==> config.mk <==
export PLATFORM = asap7
export DESIGN_NAME = deserializer_fifo
export DESIGN_NICKNAME = d
export VERILOG_FILES = /design/src/rtl/deser_pkg.sv /design/src/rtl/deserializer_fifo_sync_fifo.sv /design/src/rtl/deserializer_fifo.sv
export SDC_FILE = /design/constraint.sdc
export NUM_CORES = 1
export LEC_CHECK = 0
export ABC_AREA = 1
export BUFFER_PORTS_ARGS = -buffer_cell BUFx2_ASAP7_75t_R
export CORE_ASPECT_RATIO = 1.2
export CORE_MARGIN = 0.5
export CORE_UTILIZATION = 45
export CORNER = WC
export CTS_BUF_LIST = BUFx4_ASAP7_75t_R BUFx8_ASAP7_75t_R
export CTS_CLUSTER_DIAMETER = 40
export DETAILED_ROUTE_END_ITERATION = 7
export PLACE_DENSITY = 0.67
export SYNTH_ARGS = -nofsm -noshare
export SYNTH_HDL_FRONTEND = slang
export SYNTH_SLANG_ARGS = --single-unit
==> constraint.sdc <==
# times in ps, capacitances in fF
create_clock -name clock_100 -period 550 [get_ports clock_100]
set_input_delay 110 -clock clock_100 [delete_from_list [all_inputs] [get_ports clock_100]]
set_output_delay 110 -clock clock_100 [all_outputs]
set_load 1 [all_outputs]
==> src/rtl/deser_pkg.sv <==
// Shared constants and a bit-ordering helper for the serial word deserializer.
package deser_pkg;

  localparam int unsigned DESER_WIDTH = 8;
  localparam int unsigned DESER_DEPTH = 4;

  // Word as presented on data_out when its bits are sent word[W-1] first.
  function automatic logic [DESER_WIDTH-1:0] bit_order(input logic [DESER_WIDTH-1:0] word,
                                                       input logic msb_first);
    logic [DESER_WIDTH-1:0] r_res;
    r_res = word;
    if (!msb_first) begin
      for (int unsigned i = 0; i < DESER_WIDTH; i++) begin
        r_res[i] = word[DESER_WIDTH-1-i];
      end
    end
    return r_res;
  endfunction

endpackage

==> src/rtl/deserializer_fifo_sync_fifo.sv <==
// Level-tracked synchronous FIFO; head word is read combinationally and forced to 0 when empty.
module sync_fifo
  import deser_pkg::*;
#(
  parameter int unsigned WIDTH = DESER_WIDTH,
  parameter int unsigned DEPTH = DESER_DEPTH
) (
  input  logic                     clock_100,
  input  logic                     reset,
  input  logic                     i_push,
  input  logic [WIDTH-1:0]         i_wdata,
  input  logic                     i_pop,
  output logic [WIDTH-1:0]         o_rdata,
  output logic                     o_full,
  output logic                     o_empty,
  output logic [$clog2(DEPTH):0]   o_level
);

  localparam int unsigned PTR_W = $clog2(DEPTH);
  localparam int unsigned LVL_W = $clog2(DEPTH) + 1;

  logic [WIDTH-1:0] r_mem [DEPTH];
  logic [PTR_W-1:0] r_wr_ptr;
  logic [PTR_W-1:0] r_rd_ptr;
  logic [LVL_W-1:0] r_level;
  logic             w_do_push;
  logic             w_do_pop;

  always_comb begin
    o_full    = (r_level == LVL_W'(DEPTH));
    o_empty   = (r_level == '0);
    w_do_push = i_push && !o_full;
    w_do_pop  = i_pop && !o_empty;
    o_rdata   = o_empty ? '0 : r_mem[r_rd_ptr];
    o_level   = r_level;
  end

  always_ff @(posedge clock_100) begin
    if (w_do_push) begin
      r_mem[r_wr_ptr] <= i_wdata;
    end
  end

  // Pointers wrap naturally at DEPTH (power of two); level moves only on unbalanced push/pop.
  always_ff @(posedge clock_100) begin
    if (reset) begin
      r_wr_ptr <= '0;
      r_rd_ptr <= '0;
      r_level  <= '0;
    end else begin
      if (w_do_push) begin
        r_wr_ptr <= r_wr_ptr + PTR_W'(1);
      end
      if (w_do_pop) begin
        r_rd_ptr <= r_rd_ptr + PTR_W'(1);
      end
      if (w_do_push && !w_do_pop) begin
        r_level <= r_level + LVL_W'(1);
      end else if (w_do_pop && !w_do_push) begin
        r_level <= r_level - LVL_W'(1);
      end
    end
  end

endmodule

==> src/rtl/deserializer_fifo.sv <==
// Serial-to-parallel converter: assembles WIDTH strobed bits into a word and queues it for a
// ready/ack consumer; only the word-completing bit stalls when the queue is full.
module deserializer_fifo
  import deser_pkg::*;
#(
  parameter int unsigned WIDTH     = DESER_WIDTH,
  parameter int unsigned DEPTH     = DESER_DEPTH,
  parameter bit          MSB_FIRST = 1'b1
) (
  input  logic                   clock_100,
  input  logic                   reset,
  input  logic                   data_in,
  input  logic                   write_in,
  output logic                   in_ready,
  input  logic                   ack_in,
  output logic [WIDTH-1:0]       data_out,
  output logic                   data_ready,
  output logic [$clog2(DEPTH):0] level,
  output logic                   overflow
);

  localparam int unsigned     CNT_W    = $clog2(WIDTH);
  localparam logic [CNT_W-1:0] LAST_BIT = CNT_W'(WIDTH - 1);

  logic [WIDTH-1:0] r_shift;
  logic [CNT_W-1:0] r_bit_cnt;
  logic             r_overflow;

  logic             w_full;
  logic             w_empty;
  logic             w_last;
  logic             w_accept;
  logic             w_push;
  logic             w_pop;
  logic [WIDTH-1:0] w_next_word;

  // Readiness ignores ack_in on purpose so the stall decision never depends on the consumer.
  always_comb begin
    w_last   = (r_bit_cnt == LAST_BIT);
    in_ready = !(w_full && w_last);
    w_accept = write_in && in_ready;
    w_push   = w_accept && w_last;
    w_pop    = ack_in && !w_empty;
    if (MSB_FIRST) begin
      w_next_word = {r_shift[WIDTH-2:0], data_in};
    end else begin
      w_next_word = {data_in, r_shift[WIDTH-1:1]};
    end
  end

  always_ff @(posedge clock_100) begin
    if (reset) begin
      r_shift    <= '0;
      r_bit_cnt  <= '0;
      r_overflow <= 1'b0;
    end else begin
      if (w_accept) begin
        if (w_last) begin
          r_shift   <= '0;
          r_bit_cnt <= '0;
        end else begin
          r_shift   <= w_next_word;
          r_bit_cnt <= r_bit_cnt + CNT_W'(1);
        end
      end
      if (write_in && !in_ready) begin
        r_overflow <= 1'b1;
      end
    end
  end

  sync_fifo #(
    .WIDTH (WIDTH),
    .DEPTH (DEPTH)
  ) u_fifo (
    .clock_100 (clock_100),
    .reset     (reset),
    .i_push    (w_push),
    .i_wdata   (w_next_word),
    .i_pop     (w_pop),
    .o_rdata   (data_out),
    .o_full    (w_full),
    .o_empty   (w_empty),
    .o_level   (level)
  );

  assign data_ready = !w_empty;
  assign overflow   = r_overflow;

endmodule

==> results of run 1 <==
==> synthesized netlist by cell type <==
master / n
AND2x2: 12
AND3x1: 6
AO21x1: 65
AO21x2: 4
AO22x1: 7
AOI21x1: 13
BUFx2: 5
BUFx5: 2
BUFx6f: 4
DFFHQNx1: 52
INVx1: 23
INVx2: 1
NAND2x1: 8
NAND2x2: 2
NAND3x1: 1
NOR2x1: 41
NOR2x2: 3
OA21x2: 3
OAI21x1: 5
OR2x2: 1
OR3x1: 1
XNOR2x2: 1
==> power breakdown <==
part,switching (mW),leakage (nW),internal (mW)
sequential,0.00448,159,0.0959
clock,0.0266,15.9,0.0231
combinational,0.0408,281,0.0327
total,0.0719,456,0.152
==> worst max-delay path, delay by kind of cell, from the launching register on <==
family	cells	cell delay, ps
AO/OA/AOI/OAI	3	92
buffers and inverters	2	130
flip-flops	1	88
==> sequential cells by signal, summed over array words and instances, names as in the netlist, named ones only <==
| register | flops |
|---|---|
| u_fifo.o_level | 3 |
| r_shift | 7 |
| overflow | 1 |
| u_fifo.r_rd_ptr | 2 |
| u_fifo.r_mem | 32 |
| u_fifo.r_wr_ptr | 2 |
| r_bit_cnt | 3 |
==> per-stage QoR <==
step / worst slack (ps) / hold slack, ps / util
3_5_place_dp: 119 / 98.6 / 0.487
5_1_grt: 22.4 / 48.6 / 0.500
6_report: 41.6 / 47.3 / 0.500
2_1_floorplan: 150 / 94.9 / -
4_1_cts: 39.1 / 49.3 / 0.500
3_3_place_gp: 120 / 97.2 / 0.487
==> final cells by class <==
| type | count | area share |
|---|---|---|
| sequential | 52 | 0.407 |
| multi-input combinational | 173 | 0.443 |
| inverter | 24 | 0.0286 |
| tap | 70 | 0.0548 |
| clock inverter | 1 | 0.00196 |
| clock buffer | 7 | 0.0231 |
| timing repair buffer | 21 | 0.0411 |
==> path summary, 6_finish.rpt <==
check / slack [ps] / to
hold reg to reg: 98 / r_bit_cnt[2]
setup reg to reg: 111 / u_fifo.r_mem[2][5]
setup / recovery: 42 / data_out[4]
hold / removal: 47 / u_fifo.o_level[1]
==> metal layers <==
layer	vias up	global-route usage	part of all wire
M6	0	0	0
M5	0	0.0181	0.017
M1	890	-	-
M2	1124	0.165	0.42
M4	12	0.0175	0.054
M3	69	0.147	0.50
M7	-	0	0
==> cell families after synthesis <==
kind of cell | synth area share
compound gates | 0.278
simple gates | 0.204
flops | 0.447
buf+inv | 0.0662
xor+xnor | 0.00473
==> summary.md, run 1 <==
| Metric | Value |
|---|---|
| Status | finished, final reports clean |
| GP Congestion | between 0.5 and 0.6 |
| Critical-path cell list | INVx1, AO21x1, AO21x1, AOI21x1, BUFx2 |
| Worst setup EP type | output pin |
| FF-to-FF Start | u_fifo.o_level[1] |
| DR WL/cell | approximately 1.5 um |
| Number of buffers created by CTS | 5 |
| DRT antenna net count | 0 |
| Final instance area | approximately 37 um^2 |
| Final Critical Period | just over 500 ps |
| Post-Syn Nets | roughly 270 |
| Die Ht | 10.5 um |
| Total negative slack | 0 ps |
| Static leakage | roughly 460 nW |
| Top cells by area, synth | DFFHQNx1, AO21x1, NOR2x1 |
| Die boundary width | ~8.9 um |
| Top cell by count, worst path | AO21x1 |
| WL M4 | between 20 and 30 um |
| Endpoints failing hold | 0 |
| Pwr dens | ~6000 mW/mm^2 |
| Die area | 93.8 um^2 |
| GRT Total Usage | 0.0716 |
| H-tree lvl count | 2 |
| Clock Path Buffers | 2 |
| DRC | 0 |
| Worst min-delay path startpoint | reset |
| Synth area leader | DFFHQNx1 |
| Grt ovf | 0 |
| Worst-case reg-to-reg path depth | 6 |
| # placed instances | 340 |
| Pin count of the biggest net entering global routing | 17 |
| Final setup viols | 0 |
| Max VDD drop | between 1 and 1.5 mV |
| CTS tree | done |
| Port Buf Inserts | 18 |
| Total power | between 0.2 and 0.25 mW |
| Cts hold-fix bufs | 0 |
| DRT Wirelength | about 520 um |
| M2 WL | between 200 and 250 um |
| Critical path class | flop to output pin |
| I/O pin count | 19 |
| Number of global-route vias before repair | around 2,000 |
| WL M3 | between 200 and 300 um |
| Post-CTS setup buffers | 0 |
| Worst hold path cell count | 2 |
| Yosys warnings | 1 |
| WP data arrival | 398 ps |
| Post-cts gate resize count | 0 |
| DR vias/cell | 6.02 |
| Drt pass-1 iters | 2 |
| Clk Latency, worst-skew pair | between 80 and 90 ps |
| Most common cell after layout, fill and taps aside | AO21x1 |
| First-pass GRT wire length | ~860 um |
| Via count | about 2,100 |
| RSZ-0062 raised after global routing | no |
| Layout Nets | between 200 and 300 |
| Slew Viols, Final | 0 |
| Most frequent cells in the layout | AO21x1, DFFHQNx1, NOR2x1 |
| P&R area growth vs syn | 9.80% |
| Max incr delay on CP | a little over 90 ps |
| Site row count | 35 |
| Core area | ~75 um^2 |
| Finished Layout Cells | 348 |
| Placed instance area | 36.3 um^2 |
| Clock-pin slew on the worst setup and hold paths | ~44 ps |
| Multi-input logic area | 16.5 um^2 |
| Initial Util | 0.455 |
| Initial drt markers | 23 |
| CP startpoint kind | flop |
| ANT cells | 0 |
| Fin crit share | 0.924 |
| Sequential-to-total area share from yosys stat | 0.447 |
| Total of max-cap violations | 0 |
| Clk sinks | 52 |
| Hold Path Class | input pin to flop |
| Fmax achieved | around 2.0 GHz |
| Flops & latches, synth | 52 |
| Syn_area_per_cell | 0.130 um^2 |
| Mapped Cells | 260 |
| Max FO, Critical Path | 16 |
| Register area | between 15 and 20 um^2 |
| Clock skew | about 7.1 ps |
| Area share of the largest cell type after synthesis | 0.447 |
| Fraction of layout cells with a size suffix above 1 | 0.201 |
| Root Driver | BUFx4 |
| Req. time, crit path | approximately 440 ps |
| CP max stage cell | INVx1 |
| Slew @ Worst Pin | between 200 and 250 ps |
| Synth cell types | 22 |
| Post-DP HPWL | roughly 360 um |
| Filler cells | about 420 |
| Post-Syn Area | 33.9 um^2 |
| Rel. slew slack | 0.326 |
Note: power is estimated with default switching activity, not from simulation.
==> run 2, diff against run 1 <==
--- a/config.mk
+++ b/config.mk
@@ -14,7 +14,6 @@
 export CTS_BUF_LIST = BUFx4_ASAP7_75t_R BUFx8_ASAP7_75t_R
 export CTS_CLUSTER_DIAMETER = 40
 export DETAILED_ROUTE_END_ITERATION = 7
-export PLACE_DENSITY = 0.67
 export SYNTH_ARGS = -nofsm -noshare
 export SYNTH_HDL_FRONTEND = slang
 export SYNTH_SLANG_ARGS = --single-unit
==> summary.md, run 2 (synthesis results as in run 1) <==
| Metric | Value |
|---|---|
| Status | finished, final reports clean |
| Total of max-cap violations | 0 (unchanged) |
| Site row count | 35 (unchanged) |
| Die boundary width | 8.92 um (unchanged) |
| GP Congestion | 0.529 (+4.0%) |
| Pwr dens | 5840 mW/mm^2 (-3.0%) |
| Core area | 74.5 um^2 (unchanged) |
| Most frequent cells in the layout | AO21x1, DFFHQNx1, NOR2x1 |
| Grt peak-use layer | M2 |
| Register area | 15.2 um^2 (unchanged) |
| Final Util | 0.496 (-0.00352) |
| Most flops, register | u_fifo.r_mem |
| Worst setup EP type | output pin |
| I/O pin count | 19 (unchanged) |
| Clk Latency, worst-skew pair | 82 ps (-3 ps) |
| RSZ-0062 raised after global routing | no |
| DR vias/cell | 5.95 (-1.1%) |
| Final setup viols | 0 (unchanged) |
| DRT Wirelength | 539 um (+4.7%) |
| Post-cts gate resize count | 0 (unchanged) |
| P&R area growth vs syn | 9.03% |
| Clk sinks | 52 (unchanged) |
| CTS tree | done |
| Fraction of layout cells with a size suffix above 1 | 0.199 (-0.00288) |
| DR WL/cell | 1.55 um (+5.0%) |
| Grt ovf | 0 (unchanged) |
| ANT cells | 0 (unchanged) |
| Switch Pwr | 0.0711 mW (-1.2%) |
| Static leakage | 451 nW (-1.2%) |
| Logic pwr share | 0.341 (+0.012) |
| Slew @ Worst Pin | 205 ps (-10.7 ps) |
| GR Layer Usage M4 | 0.0188 (+0.00135) |
| Endpoints failing hold | 0 (unchanged) |
| DRC | 0 (unchanged) |
| GRT Total Usage | 0.0773 (+0.00566) |
| Fin crit share | 0.920 (-0.00453) |
| Max reg flops | 32 (unchanged) |
| Cts hold-fix bufs | 0 (unchanged) |
| Hold Path Class | input pin to flop |
| Clock-pin slew on the worst setup and hold paths | 39 ps (-5 ps) |
| Max VDD drop | 1.34 mV (+4.8%) |
| Die area | 93.8 um^2 (unchanged) |
| Sequential share of power | 0.466 (+0.017) |
| M3 global-route usage | 0.160 (+0.0130) |
| CP startpoint kind | flop |
| H-tree lvl count | 2 (unchanged) |
| P_int | 0.144 mW (-4.8%) |
| Clock skew | 4.56 ps (-2.55 ps) |
| Max FO, Critical Path | 16 (unchanged) |
| Post-CTS setup buffers | 0 (unchanged) |
| Die Ht | 10.5 um (unchanged) |
| Slew Viols, Final | 0 (unchanged) |
| Clock share of power | 0.193 (-0.029) |
| Post-DP HPWL | 380 um (+5.8%) |
| Req. time, crit path | 440 ps (about the same) |
| WP data arrival | 396 ps (-2 ps) |
| Number of buffers created by CTS | 5 (unchanged) |
| Rel. slew slack | 0.360 (+0.0334) |
| Multi-input logic area | 16.5 um^2 (unchanged) |
| DRT antenna net count | 0 (unchanged) |
| Final Critical Period | 506 ps (-2.49 ps) |
| Fmax achieved | 1.98 GHz (+0.49%) |
| Switching portion of total power | 0.329 (+0.00818) |
| Clock Path Buffers | 2 (unchanged) |
| Pin count of the biggest net entering global routing | 17 (unchanged) |
| Root Driver | BUFx4 |
| Critical path class | flop to output pin |
| Initial Util | 0.455 (unchanged) |
| Biggest regs | u_fifo.r_mem: 32 flops, r_shift: 7 flops |
| Port Buf Inserts | 18 (unchanged) |
| Initial drt markers | 20 (-13%) |
| Total negative slack | 0 ps (unchanged) |
| Drt pass-1 iters | 2 (unchanged) |
| Number of global-route vias before repair | 1,952 (-0.51%) |
| Layout Nets | 282 (unchanged) |
| First-pass GRT wire length | 902 um (+5.3%) |
| Via count | 2,065 (-1.4%) |
| M2 Use GR | 0.175 (+0.00993) |
| Most common cell after layout, fill and taps aside | AO21x1 |
| Hold slack | 51.5 ps (+4.16 ps) |
| Filler cells | 417 (+0.24%) |
run 2: changes by cell type in the layout (fill, tap and decap cells not counted), sizes merged:
cell / previous run / this run
BUF: 28 / 27
run 2: stage by stage:
stage          setup WS, ps  cells  power, mW  instance area [um^2]
2_1_floorplan           150    260      0.157                  33.9
3_3_place_gp            132    340      0.179                  36.3
3_5_place_dp            124    340      0.179                  36.3
4_1_cts                37.8    347      0.218                  37.0
5_1_grt                21.4    347      0.224                  37.0
6_report               44.1    347      0.216                  37.0
run 2: worst max-delay path: stages, from the launching register on:
cell and delay, ps:
DFFHQNx1 87, INVx1 92, AO21x1 49, AO21x1 29, AOI21x1 16, BUFx2 40
run 2: layer usage:
layer	wire length [um]	share of wire	up-vias
M6	0	0	0
M2	237	0.44	1115
M1	-	-	889
M7	0	0	-
M4	19	0.035	11
M5	9	0.017	0
M3	273	0.51	50
run 2: worst paths after layout:
| check | startpoint | to | slack (ps) | cells after the start |
|---|---|---|---|---|
| worst max-delay path | flop | data_out[6] | 44 | 5 |
| worst min-delay path | reset | u_fifo.o_level[1] | 51 | 2 |
| worst max register to register | u_fifo.o_level[1] | u_fifo.r_mem[2][5] | 124 | 6 |
| worst min register to register | r_bit_cnt[2] | r_bit_cnt[2] | 99 | 2 |
run 2: final cells by class:
| class | count | share of cell area |
|---|---|---|
| multi-input cells | 173 | 0.446 |
| flip-flops and latches | 52 | 0.410 |
| well taps | 70 | 0.0552 |
| repair buffers | 21 | 0.0414 |
| inverters | 24 | 0.0288 |
| clock buffers | 6 | 0.0166 |
| clock inverters | 1 | 0.00158 |
run 2: power by group through the flow:
stage / clock [mW] / sequential (mW) / combinational [mW]
6_report: 0.0416 / 0.101 / 0.0737
5_1_grt: 0.0449 / 0.101 / 0.0783
2_1_floorplan: 0 / 0.105 / 0.0526
4_1_cts: 0.0425 / 0.101 / 0.0748
3_5_place_dp: 0 / 0.104 / 0.0746
3_3_place_gp: 0 / 0.104 / 0.0744
